==> src/rtl/ext_unit_arbiter.sv <==
// ext_unit_arbiter: round-robin shared immediate extender feeding a one-entry result buffer
module ext_unit_arbiter #(
   parameter int DEPTH    = 16,
   parameter int BR_SHIFT = 2
) (
   input  logic             clk,
   input  logic             rst_n,
   input  logic [1:0]       req_valid,
   output logic [1:0]       req_ready,
   input  logic [DEPTH-1:0] req_imm0,
   input  logic [DEPTH-1:0] req_imm1,
   input  logic [1:0]       req_mode0,
   input  logic [1:0]       req_mode1,
   output logic             res_valid,
   input  logic             res_ready,
   output logic             res_id,
   output logic [31:0]      res_data
);

   typedef enum logic {EMPTY, FULL} state_t;

   state_t           state, state_nx;
   logic             rr_ptr, winner, grant, can_load;
   logic [DEPTH-1:0] imm;
   logic [1:0]       mode;
   logic [31:0]      sign_ext, ext;

   // arbitration, handshake and next-state; req_ready is forced low while reset is asserted
   always_comb begin
      can_load  = (state == EMPTY) | res_ready;
      winner    = &req_valid ? rr_ptr : req_valid[1];
      grant     = can_load & |req_valid;
      req_ready = (rst_n & grant) ? (winner ? 2'b10 : 2'b01) : 2'b00;
      state_nx  = grant ? FULL : (res_ready ? EMPTY : state);
   end

   // extension of the winning requester's immediate
   always_comb begin
      imm      = winner ? req_imm1 : req_imm0;
      mode     = winner ? req_mode1 : req_mode0;
      sign_ext = {{(32-DEPTH){imm[DEPTH-1]}}, imm};
      ext      = (mode == 2'b00) ? {{(32-DEPTH){1'b0}}, imm} :
                 (mode == 2'b01) ? sign_ext :
                 (mode == 2'b10) ? {imm, {(32-DEPTH){1'b0}}} :
                                   sign_ext << BR_SHIFT;
   end

   // state register
   always_ff @(posedge clk or negedge rst_n)
      if (!rst_n) state <= EMPTY;
      else        state <= state_nx;

   // result buffer and round-robin pointer, updated only on a granted transfer
   always_ff @(posedge clk or negedge rst_n)
      if (!rst_n) begin
         res_id   <= 1'b0;
         res_data <= 32'h0;
         rr_ptr   <= 1'b0;
      end else if (grant) begin
         res_id   <= winner;
         res_data <= ext;
         rr_ptr   <= ~winner;
      end

   assign res_valid = (state == FULL);

endmodule

==> config.mk <==
export PLATFORM = asap7
export DESIGN_NAME = ext_unit_arbiter
export DESIGN_NICKNAME = d
export VERILOG_FILES = /design/src/rtl/ext_unit_arbiter.sv
export SDC_FILE = /design/constraint.sdc
export NUM_CORES = 1
export LEC_CHECK = 0
export BUFFER_PORTS_ARGS = -buffer_cell BUFx4_ASAP7_75t_R
export CORE_MARGIN = 2
export CORE_UTILIZATION = 48
export CORNER = WC
export CTS_BUF_LIST = BUFx4_ASAP7_75t_R BUFx8_ASAP7_75t_R
export DETAILED_ROUTE_END_ITERATION = 12
export GPL_TIMING_DRIVEN = 0
export PLACE_DENSITY = 0.74
export SLEW_MARGIN = 5
export SYNTH_ARGS = -nofsm -noshare
export SYNTH_HDL_FRONTEND = slang
export SYNTH_SLANG_ARGS = --single-unit
==> constraint.sdc <==
# times in ps, capacitances in fF
create_clock -name clk -period 500 [get_ports clk]
set_clock_uncertainty 5 [all_clocks]
set_input_delay 25 -clock clk [delete_from_list [all_inputs] [get_ports clk]]
set_output_delay 25 -clock clk [all_outputs]
set_load 0.5 [all_outputs]
After elaboration in Yosys (flattened, before gate mapping)
Cells that the tools add are included.
{ "word_totals": {"latch_bits": 0, "mem_bits_rw": 0, "rom_bits": 0, "memories": 0, "ff_bits": 35} }
{ "classes": {"n_eq_ne": 2, "reduce_logical": 4, "bitwise": 5, "shift": 0, "n_mul": 0, "n_lt_le_gt_ge": 0, "n_addsub": 0, "muxes": 10, "div": 0} }
{ "ops": {"columns": ["operator", "count"], "rows": [
  ["2-to-1 mux 31 bit", 2],
  ["2-to-1 mux 32 bit", 1],
  ["2-to-1 mux 16 bit", 1],
  ["2-to-1 mux 2 bit", 3],
  ["2-to-1 mux 1 bit", 3],
  ["bitwise AND 1 bit", 2],
  ["== test 2 x 1 -> 1 bit, second input constant", 1],
  ["== test 2 bit, second input constant", 1],
  ["zero test 2 bit", 1],
  ["inverter 1 bit", 2],
  ["AND reduction 2 bit", 1],
  ["nonzero test 2 bit", 1],
  ["OR reduction 2 bit", 1],
  ["OR 1 bit", 1]
]} }

Longest topological paths before layout
Gate-level depths: netlist of run 1.
{ "logic_depth": {"word_depth": 7, "ltp_mapped": 7} }

Worst setup path after synthesis of run 1
Ideal clock, no wire load.
{ "synth_timing": {"path_type": "reg-to-reg", "from": "reg rr_ptr", "to": "reg res_data[18]", "required_ps": 453.8, "path_buffers": 2, "synth_period_minus_slack_ps": 396.6, "path_stages_with_launch": 7, "arrival_ps": 350.3, "setup_slack_ps": 103.4, "path_cell_list": "DFFASRHQNx1 -> AND2x4 -> BUFx12f -> OR4x1 -> BUFx6f -> AO22x2 -> AOI22x1"} }
{ "synth_via": {"elab_chain_cells": 6, "word_cells_on_any_way": 9} }
{ "synth_lines": {"columns": ["item", "line", "rtl"], "rows": [
  ["start, declared", "23", "logic rr_ptr, winner, grant, can_load;"],
  ["start signal, assigned", "62", "rr_ptr <= ~winner;"],
  ["2-to-1 mux 1 bit (*)", "31", "winner = &req_valid ? rr_ptr : req_valid[1];"],
  ["2-to-1 mux 2 bit", "40", "mode = winner ? req_mode1 : req_mode0;"],
  ["== test 2 bit", "44", "(mode == 2'b10) ? {imm, {(32-DEPTH){1'b0}}} :"],
  ["2-to-1 mux 31 bit", "44", null],
  ["2-to-1 mux 31 bit", "43", "(mode == 2'b01) ? sign_ext :"],
  ["2-to-1 mux 32 bit (*)", "42", "ext = (mode == 2'b00) ? {{(32-DEPTH){1'b0}}, imm} :"],
  ["end signal, assigned", "61", "res_data <= ext;"],
  ["end, declared", "17", "output logic [31:0] res_data"]
]} }
Every way passes the cells marked *; elsewhere a longest branch is shown, timed or not.
A chain may end at the register's enable or synchronous reset.

Worst setup path after layout of run 1
{ "layout_timing": {"from": "reg state (netlist: res_valid)", "to": "out req_ready[0]"} }
{ "layout_via": {"elab_chain_cells": 5} }
{ "layout_lines": {"columns": ["item", "line", "rtl"], "rows": [
  ["start, declared", "22", "state_t state, state_nx;"],
  ["start signal, assigned", "51", "else state <= state_nx;"],
  ["inverter 1 bit", "30", "can_load = (state == EMPTY) | res_ready;"],
  ["OR 1 bit", "30", null],
  ["bitwise AND 1 bit", "32", "grant = can_load & |req_valid;"],
  ["bitwise AND 1 bit", "33", "req_ready = (rst_n & grant) ? (winner ? 2'b10 : 2'b01) : 2'b00;"],
  ["2-to-1 mux 2 bit", "33", null],
  ["end, declared", "9", "output logic [1:0] req_ready,"]
]} }
No other way between the ends.

==> results of run 1 <==
cell usage after synthesis, drive strengths merged (6+ instances only):
master     instances
OR3               15
OA21              19
AOI22             15
AND4              18
AO22              15
NAND2             14
OA211             15
AO221             14
AND3               6
INV               55
DFFASRHQN         35
BUF               27
OAI21             15
AND2               7
worst min-delay path, stage by stage:
cell and delay, ps:
BUFx4 35, OAI21x1 13, AO22x2 31, AOI22x1 14
per-layer routing:
layer	share of wire	wire, um	up-vias	track usage
M6	0	0	0	0
M3	0.48	510	238	0.151
M7	0	0	-	0
M4	0.12	132	43	0.0306
M2	0.36	383	1805	0.173
M1	-	-	1244	-
M5	0.038	41	0	0.0196
sequential cells by signal, summed over array words and instances, names as in the netlist:
signal     count
res_valid      1
res_id         1
rr_ptr         1
res_data      32
power by group through the flow:
stage | clock network [mW] | registers, mW | logic [mW]
final | 0.0410 | 0.0734 | 0.0858
after global routing | 0.0440 | 0.0741 | 0.0906
after CTS | 0.0414 | 0.0735 | 0.0864
after detailed placement | 0 | 0.0748 | 0.0859
after global placement | 0 | 0.0746 | 0.0855
after floorplan | 0 | 0.0740 | 0.0499
metrics by stage:
step,cell area (um^2),setup WS (ps),std cells
2_1_floorplan,39.8,103,323
3_3_place_gp,49.4,79.0,463
3_5_place_dp,49.4,77.6,463
4_1_cts,50.3,35.0,473
5_1_grt,50.4,15.7,474
6_report,50.4,31.8,474
how the worst min path moves through the flow:
stage | from | slack [ps] | end
6_report | req_imm0[5] | 10 | res_data[21]
5_1_grt | req_imm0[1] | 8 | res_data[1]
3_3_place_gp | rst_n | 54 | res_data[9]
2_1_floorplan | rst_n | -8 | res_data[0]
4_1_cts | req_valid[0] | 0.7 | res_valid
3_5_place_dp | rst_n | 54 | res_data[9]
layout make-up:
class | count | area, um^2
fillers | 472 | 26.1
multi-input cells | 171 | 20.2
flip-flops and latches | 35 | 13.3
repair buffers | 79 | 7.98
inverters | 55 | 2.41
plain buffers | 27 | 2.36
well taps | 64 | 1.87
tie cells | 35 | 1.53
clock buffers | 7 | 0.714
clock inverters | 1 | 0.0583
logic make-up (layout without fill, tap and decap cells):
logic type / Yosys count / after routing / synth area share
AO/OA/AOI/OAI: 106 / 106 / 0.366
flip-flops: 35 / 35 / 0.347
buffers and inverters: 82 / 169 / 0.125
other: 1 / 35 / 0.00114
AND/OR/NAND/NOR: 65 / 65 / 0.161
==> qor.csv, run 1 <==
stage;metric;value;unit
floorplanning;rows;32;
global_route;grt_max_degree;36;
job;drv_cap;0;
synth;synthTopCellsByArea;DFFASRHQNx1 35%, INVx1 6.3%, AOI22x1 5.7%, AO221x1 5.3%, OA21x2 5.1%;
floorplanning;core_area;76.5;um^2
synth;synth.cell_area;38.3;um^2
setup_path;worst_ep_required_time;470;ps
timing;hold_ws;10.0;ps
synth;syn_area_per_cell;0.132;um^2
timing;final_hold_viol_count;0;
synth;synth_cells;289;
power;power.share.sequential;0.367;
layout;layout-drive-gt1-share;0.427;
power;pwr-share-comb;0.429;
worst_hold_path;hold_path_class;input port to flip-flop;
synth;synth_top_area_frac;0.347;
layout;antennaDiodeCount;0;
detailed_routing;postRouteAntennaNets;0;
clocking;ctsResizeCount;0;
setup_path;crit_fanout;10;
setup_path;cp-startpoint;res_valid;
layout;nNetsFinal;450;
clocking;clk_latency;78;ps
power;internal_power;0.134;mW
setup_path;slowest_stage;DFFASRHQNx1;
setup_path;critPathKind;flip-flop to output pin;
detailed_routing;avgViaCountPerCell;7.03;
timing;fmax;2.14;GHz
detailed_routing;num_vias;3330;
timing;setup_viol;0;
setup_path;arrival;438;ps
clocking;holdBufCountCts;2;
synth;yosysTopAreaCell;DFFASRHQNx1;
layout;syn_to_final_growth;31.6;%
clocking;post-cts-setup-buffer-count;0;
floorplanning;fp.dieArea;167;um^2
clocking;clock_path_buffers;2;
timing;slew_headroom;0.269;
clocking;root_buffer;BUFx4;
power;netSwitchingFraction;0.326;
timing;rsz0062_at_grt;no;
setup_path;cpPeakStageDelay;90;ps
setup_path;critical_path_depth;6;
setup_path;crit_family;buffers and inverters;
synth;synth_async_sr_flop_share;1.00;
synth;seq_area_frac_synth;0.347;
global_route;overflow;0;
detailed_routing;wl_per_cell;2.25;um
setup_path;r2r_start;rr_ptr;
global_route;grt_use_total;0.0766;
setup_path;end_kind;output pin;
setup_path;path_cells;OR2x2 -> OA21x2 -> BUFx3 -> BUFx2 -> AND3x1 -> BUFx4;
clocking;path_clk_slew;32;ps
setup_path;reg2reg_depth;6;
synth;yosysWarnings;1;
power;finalPower;0.200;mW
power;p_sw;0.0653;mW
detailed_routing;drc_errors;0;
power;pwr_density_cell;3970;nW/um^2
floorplanning;die_y;12.9;um
synth;synth_cell_types;34;
global_route;grt_pass1_vias;3057;
setup_path;critical_path.endpoint;req_ready[0];
timing;min_period;468;ps
detailed_routing;first_pass_iters;4;
placed_design;gp_congestion;0.574;
timing;slew_violations;0;
setup_path;critPathBufInv;3;
setup_path;ff2ff_setup_slack;69;ps
layout;final_common_cell;BUFx4;
clocking;htree_levels;2;
floorplanning;ios;77;
floorplanning;start_util;0.500;
timing;setup_tns;0;ps
synth;ys.flop_type;DFFASRHQNx1;
layout;final_cell_mix;83 x BUFx4, 55 x INVx1, 35 x DFFASRHQNx1, 35 x TIEHIx1, 21 x BUFx2;
power;p_leak;518;nW
worst_hold_path;holdPathStages;4;
run_status;status;finished clean;
placed_design;dp.final_hpwl;843;um
global_route;grt_first_pass_wirelength;1650;um
clocking;cts_buffers;5;
timing;period_share;0.936;
floorplanning;die_x;12.9;um
detailed_routing;dr.first_iter.drc_count;115;
power;peakVddDrop;0.996;mV
detailed_routing;wl;1070;um
clocking;cts.sinks;35;
timing;worst_pin_slew;234;ps
layout;final_core_util;0.659;
clocking;cts_tree;built;
setup_path;critPathLaunchType;flip-flop;
setup_path;reg2reg_to;res_data[23];
synth;ys_ff_latch;35;
power;clockPowerShare;0.205;
placed_design;portBuffers;76;
Power figures use the tool's default switching activity.
==> inputs of run 2 (changes only) <==
Settings changed: CORE_UTILIZATION 48 to 40, CTS_CLUSTER_SIZE set to 8, PLACE_DENSITY 0.74 to not set.
==> run 2 against run 1 <==
  * Sequential power is essentially flat
  * Critical endpoint unchanged
  * Highest routed layer unchanged
  * Core utilization shrank 11 points
  * Register-to-register slack lost 2 ps
  * Combinational power grew 0.5%
  * Hold slack lost 3.2 ps
==> qor.csv, run 2 (same netlist as run 1, synthesis figures left out) <==
stage;metric;value;unit
layout;num-fill-cells;554;
power;p_leak;518;nW
worst_hold_path;hold_path_class;input port to flip-flop;
detailed_routing;first_pass_iters;3;
layout;nNetsFinal;450;
timing;final_hold_viol_count;0;
worst_hold_path;holdPathStages;4;
setup_path;critPathLaunchType;flip-flop;
global_route;grt_use_total;0.0712;
setup_path;crit_fanout;10;
layout;final_common_cell;BUFx4;
power;pwr_density_cell;3980;nW/um^2
global_route;grt_pass1_vias;3167;
floorplanning;start_util;0.417;
placed_design;dp.final_hpwl;895;um
detailed_routing;drc_errors;0;
setup_path;slowest_stage;DFFASRHQNx1;
floorplanning;ios;77;
setup_path;ff2ff_setup_slack;67;ps
timing;min_period;470;ps
global_route;grt_max_degree;36;
clocking;root_buffer;BUFx4;
detailed_routing;wl;1140;um
clocking;clock_path_buffers;2;
clocking;path_clk_slew;34;ps
power;internal_power;0.134;mW
clocking;cts.sinks;35;
power;p_sw;0.0663;mW
run_status;status;finished clean;
clocking;cts_buffers;5;
worst_hold_path;hold_start;req_imm0[1];
floorplanning;fp.dieArea;190;um^2
layout;largest_reg_flops;32;
setup_path;end_kind;output pin;
timing;rsz0062_at_grt;no;
layout;seq_area;13.3;um^2
global_route;grt_first_pass_wirelength;1750;um
setup_path;r2r_start;rr_ptr;
floorplanning;core_area;91.9;um^2
layout;final_core_util;0.550;
clocking;ctsResizeCount;0;
timing;setup_tns;0;ps
placed_design;gp_congestion;0.564;
timing;period_share;0.940;
clocking;clk_latency;79;ps
timing;slew_violations;0;
layout;antennaDiodeCount;0;
setup_path;cpPeakStageDelay;91;ps
power;clockPowerShare;0.207;
setup_path;reg2reg_to;res_data[25];
clocking;htree_levels;2;
power;pwr-share-comb;0.428;
floorplanning;rows;35;
job;drv_cap;0;
setup_path;critPathKind;flip-flop to output pin;
setup_path;arrival;440;ps
detailed_routing;wl_per_cell;2.37;um
layout;final_cell_mix;83 x BUFx4, 55 x INVx1, 35 x DFFASRHQNx1, 35 x TIEHIx1, 21 x BUFx2;
timing;fmax;2.13;GHz
timing;worst_pin_slew;244;ps
timing;setup_viol;0;
power;netSwitchingFraction;0.329;
setup_path;worst_ep_required_time;470;ps
layout;syn_to_final_growth;32.1;%
power;peakVddDrop;1.21;mV
floorplanning;die_y;13.8;um
timing;slew_headroom;0.239;
placed_design;portBuffers;76;
detailed_routing;avgViaCountPerCell;7.02;
layout;multi_input_area;20.2;um^2
floorplanning;die_x;13.8;um
power;power.share.sequential;0.365;
layout;layout-drive-gt1-share;0.427;
setup_path;reg2reg_depth;6;
layout;largest_register;res_data;
detailed_routing;num_vias;3368;
detailed_routing;postRouteAntennaNets;0;
detailed_routing;dr.first_iter.drc_count;60;
clocking;cts_tree;built;
setup_path;path_cells;OR2x2 -> OA21x2 -> BUFx3 -> BUFx2 -> AND3x1 -> BUFx4;
clocking;post-cts-setup-buffer-count;0;
global_route;overflow;0;
worst_hold_path;min_to;res_data[1];
run 2: cell counts in the layout (fill, tap and decap cells not counted):
No cell type changed its count.
run 2: worst max-delay path, delay by kind of cell (launching register included):
| kind | cells | cell delay (ps) |
|---|---|---|
| buffers and inverters | 3 | 136 |
| AOI/OAI and AO/OA | 1 | 38 |
| and+or+nand+nor | 2 | 92 |
| DFF | 1 | 91 |
run 2: what timing repair did:
item	4_1_cts	5_1_grt
endpoints found under the setup margin	0	0
hold buffers	2	1
endpoints found under the hold margin	35	1
run 2: area by class of cell:
cell class                      instances  area share
Clock buffer                            7      0.0141
Inverter                               55      0.0476
Sequential cell                        35       0.262
Clock inverter                          1     0.00115
Multi-Input combinational cell        171       0.400
Buffer                                 27      0.0467
Tie cell                               35      0.0303
Tap cell                               70      0.0404
Timing Repair Buffer                   79       0.158
run 2: per-layer routing:
layer / up-vias / routed length [um] / track usage
M1: 1244 / - / -
M2: 1856 / 433 / 0.156
M3: 224 / 559 / 0.146
M4: 44 / 106 / 0.0264
M5: 0 / 39 / 0.0170
M6: 0 / 0 / 0
M7: - / 0 / 0
run 2: per-stage QoR:
| step | instance area, um^2 | hold WS [ps] | total power [mW] | cells | setup slack, ps |
|---|---|---|---|---|---|
| after floorplan | 39.8 | -8.25 | 0.124 | 323 | 103 |
| after global placement | 49.6 | 55.3 | 0.161 | 469 | 77.2 |
| after detailed placement | 49.6 | 55.7 | 0.161 | 469 | 76.0 |
| after CTS | 50.5 | 0.0615 | 0.203 | 479 | 31.4 |
| after global routing | 50.6 | 5.50 | 0.210 | 480 | 15.1 |
| final | 50.6 | 6.80 | 0.201 | 480 | 29.8 |
run 2: worst max path at each step:
stage	startpoint	end	slack [ps]	depth (start not counted)
after floorplan	rr_ptr	res_data[18]	103	6
after global placement	rr_ptr	res_data[25]	77	6
after detailed placement	rr_ptr	res_data[18]	76	6
after CTS	res_valid	req_ready[0]	31	6
after global routing	res_valid	req_ready[0]	15	6
final	res_valid	req_ready[0]	30	6
run 2: power groups by stage:
stage                     Clock [mW]  Combinational, mW  Sequential [mW]
after global placement             0             0.0863           0.0746
after detailed placement           0             0.0866           0.0749
final                         0.0416             0.0862           0.0734
after floorplan                    0             0.0499           0.0740
after CTS                     0.0426             0.0870           0.0735
after global routing          0.0442             0.0913           0.0741
==> inputs of run 3 (changes only) <==
Settings changed: CELL_PAD_IN_SITES_DETAIL_PLACEMENT set to 1, CELL_PAD_IN_SITES_GLOBAL_PLACEMENT set to 1, PLACE_DENSITY_LB_ADDON set to 0.1.
==> run 3 against run 2 <==
  * First-iteration DRC count fell by 3.3%
  * Via count fell by 2.0%
  * Combinational power barely moved
  * Sequential share of layout area barely moved
==> qor.csv, run 3 (same netlist as run 1, synthesis figures left out) <==
stage;metric;value;unit
run_status;status;finished clean;
layout;nNetsFinal;450;
floorplanning;rows;35;
power;p_leak;518;nW
timing;setup_viol;0;
timing;slew_headroom;0.244;
worst_hold_path;hold_path_class;input port to flip-flop;
setup_path;worst_ep_required_time;470;ps
detailed_routing;first_pass_iters;4;
floorplanning;die_y;13.8;um
power;internal_power;0.134;mW
setup_path;critPathLaunchType;flip-flop;
global_route;grt_first_pass_wirelength;1750;um
timing;final_hold_viol_count;0;
power;finalPower;0.201;mW
layout;final_cell_mix;81 x BUFx4, 55 x INVx1, 35 x DFFASRHQNx1, 35 x TIEHIx1, 21 x BUFx2;
detailed_routing;drc_errors;0;
clocking;cts_tree;built;
floorplanning;core_area;91.9;um^2
setup_path;critPathKind;flip-flop to output pin;
clocking;htree_levels;2;
floorplanning;start_util;0.417;
global_route;overflow;0;
power;peakVddDrop;1.68;mV
detailed_routing;wl_per_cell;2.37;um
detailed_routing;dr.first_iter.drc_count;58;
timing;period_share;0.952;
job;drv_cap;0;
placed_design;dp.final_hpwl;890;um
power;power.share.sequential;0.365;
timing;rsz0062_at_grt;no;
clocking;clock_path_buffers;2;
detailed_routing;wl;1130;um
clocking;holdBufCountCts;3;
clocking;clk_latency;80;ps
clocking;cts_buffers;5;
power;pwr-share-comb;0.429;
global_route;grt_max_degree;36;
clocking;ctsResizeCount;0;
layout;syn_to_final_growth;32.0;%
layout;final_common_cell;BUFx4;
clocking;post-cts-setup-buffer-count;0;
power;pwr_density_cell;3980;nW/um^2
clocking;cts.sinks;35;
power;netSwitchingFraction;0.330;
timing;setup_tns;0;ps
clocking;root_buffer;BUFx4;
power;clockPowerShare;0.206;
power;p_sw;0.0662;mW
floorplanning;fp.dieArea;190;um^2
timing;worst_pin_slew;242;ps
timing;slew_violations;0;
layout;layout-drive-gt1-share;0.425;
floorplanning;ios;77;
placed_design;gp_congestion;0.588;
detailed_routing;postRouteAntennaNets;0;
placed_design;portBuffers;76;
setup_path;arrival;446;ps
detailed_routing;avgViaCountPerCell;6.89;
setup_path;crit_fanout;10;
layout;final_core_util;0.550;
clocking;path_clk_slew;34;ps
global_route;grt_pass1_vias;3143;
layout;largest_reg_flops;32;
setup_path;end_kind;output pin;
floorplanning;die_x;13.8;um
timing;min_period;476;ps
global_route;grt_use_total;0.0711;
detailed_routing;num_vias;3299;
timing;fmax;2.10;GHz
layout;antennaDiodeCount;0;
layout;largest_register;res_data;
-- run 3: changes by cell type in the layout (fill, tap and decap cells not counted) --
| cell | before | now |
|---|---|---|
| BUFx8 | 0 | 1 |
| BUFx4 | 83 | 81 |
-- run 3: worst paths after layout --
kind | startpoint | endpoint | slack [ps] | depth (start not counted)
worst min-delay path | req_imm0[11] | res_data[13] | 10 | 4
min in group asynchronous | rst_n | res_id | 37 | 3
worst min register to register | res_data[28] | res_data[28] | 78 | 1
worst max register to register | rr_ptr | res_data[20] | 71 | 6
worst max-delay path | res_valid | req_ready[0] | 24 | 6
max in group asynchronous | rst_n | res_data[7] | 391 | 3
-- run 3: per-stage QoR --
step / hold WS, ps / cells / cell area (um^2) / setup WS (ps)
2_1_floorplan: -8.25 / 323 / 39.8 / 103
4_1_cts: 8.07 / 479 / 50.5 / 24.6
3_3_place_gp: 54.4 / 469 / 49.6 / 76.7
5_1_grt: 7.40 / 479 / 50.5 / 11.4
6_report: 9.55 / 479 / 50.5 / 23.9
3_5_place_dp: 55.8 / 469 / 49.6 / 74.2
-- run 3: per-layer routing --
layer,vias up,routed length [um],global-route usage
M7,-,0,0
M6,0,0,0
M5,0,56,0.0243
M4,49,96,0.0254
M3,173,532,0.138
M2,1834,447,0.159
M1,1243,-,-
-- run 3: area by class of cell --
type | instances | area, um^2
plain buffers | 27 | 2.36
repair buffers | 79 | 7.98
fillers | 707 | 41.3
tie cells | 35 | 1.53
well taps | 70 | 2.04
clock inverters | 1 | 0.0583
clock buffers | 6 | 0.685
multi-input cells | 171 | 20.2
flip-flops and latches | 35 | 13.3
inverters | 55 | 2.41
-- run 3: critical path: stages (launching register included) --
cell         delay [ps]
DFFASRHQNx1          93
OR2x2                47
OA21x2               38
BUFx3                40
BUFx2                64
AND3x1               46
BUFx4                34
-- run 3: power by group through the flow --
| stage | sequential, mW | combinational (mW) | clock [mW] |
|---|---|---|---|
| 2_1_floorplan | 0.0740 | 0.0499 | 0 |
| 3_3_place_gp | 0.0746 | 0.0858 | 0 |
| 3_5_place_dp | 0.0749 | 0.0865 | 0 |
| 4_1_cts | 0.0734 | 0.0870 | 0.0424 |
| 5_1_grt | 0.0740 | 0.0912 | 0.0443 |
| 6_report | 0.0733 | 0.0862 | 0.0414 |
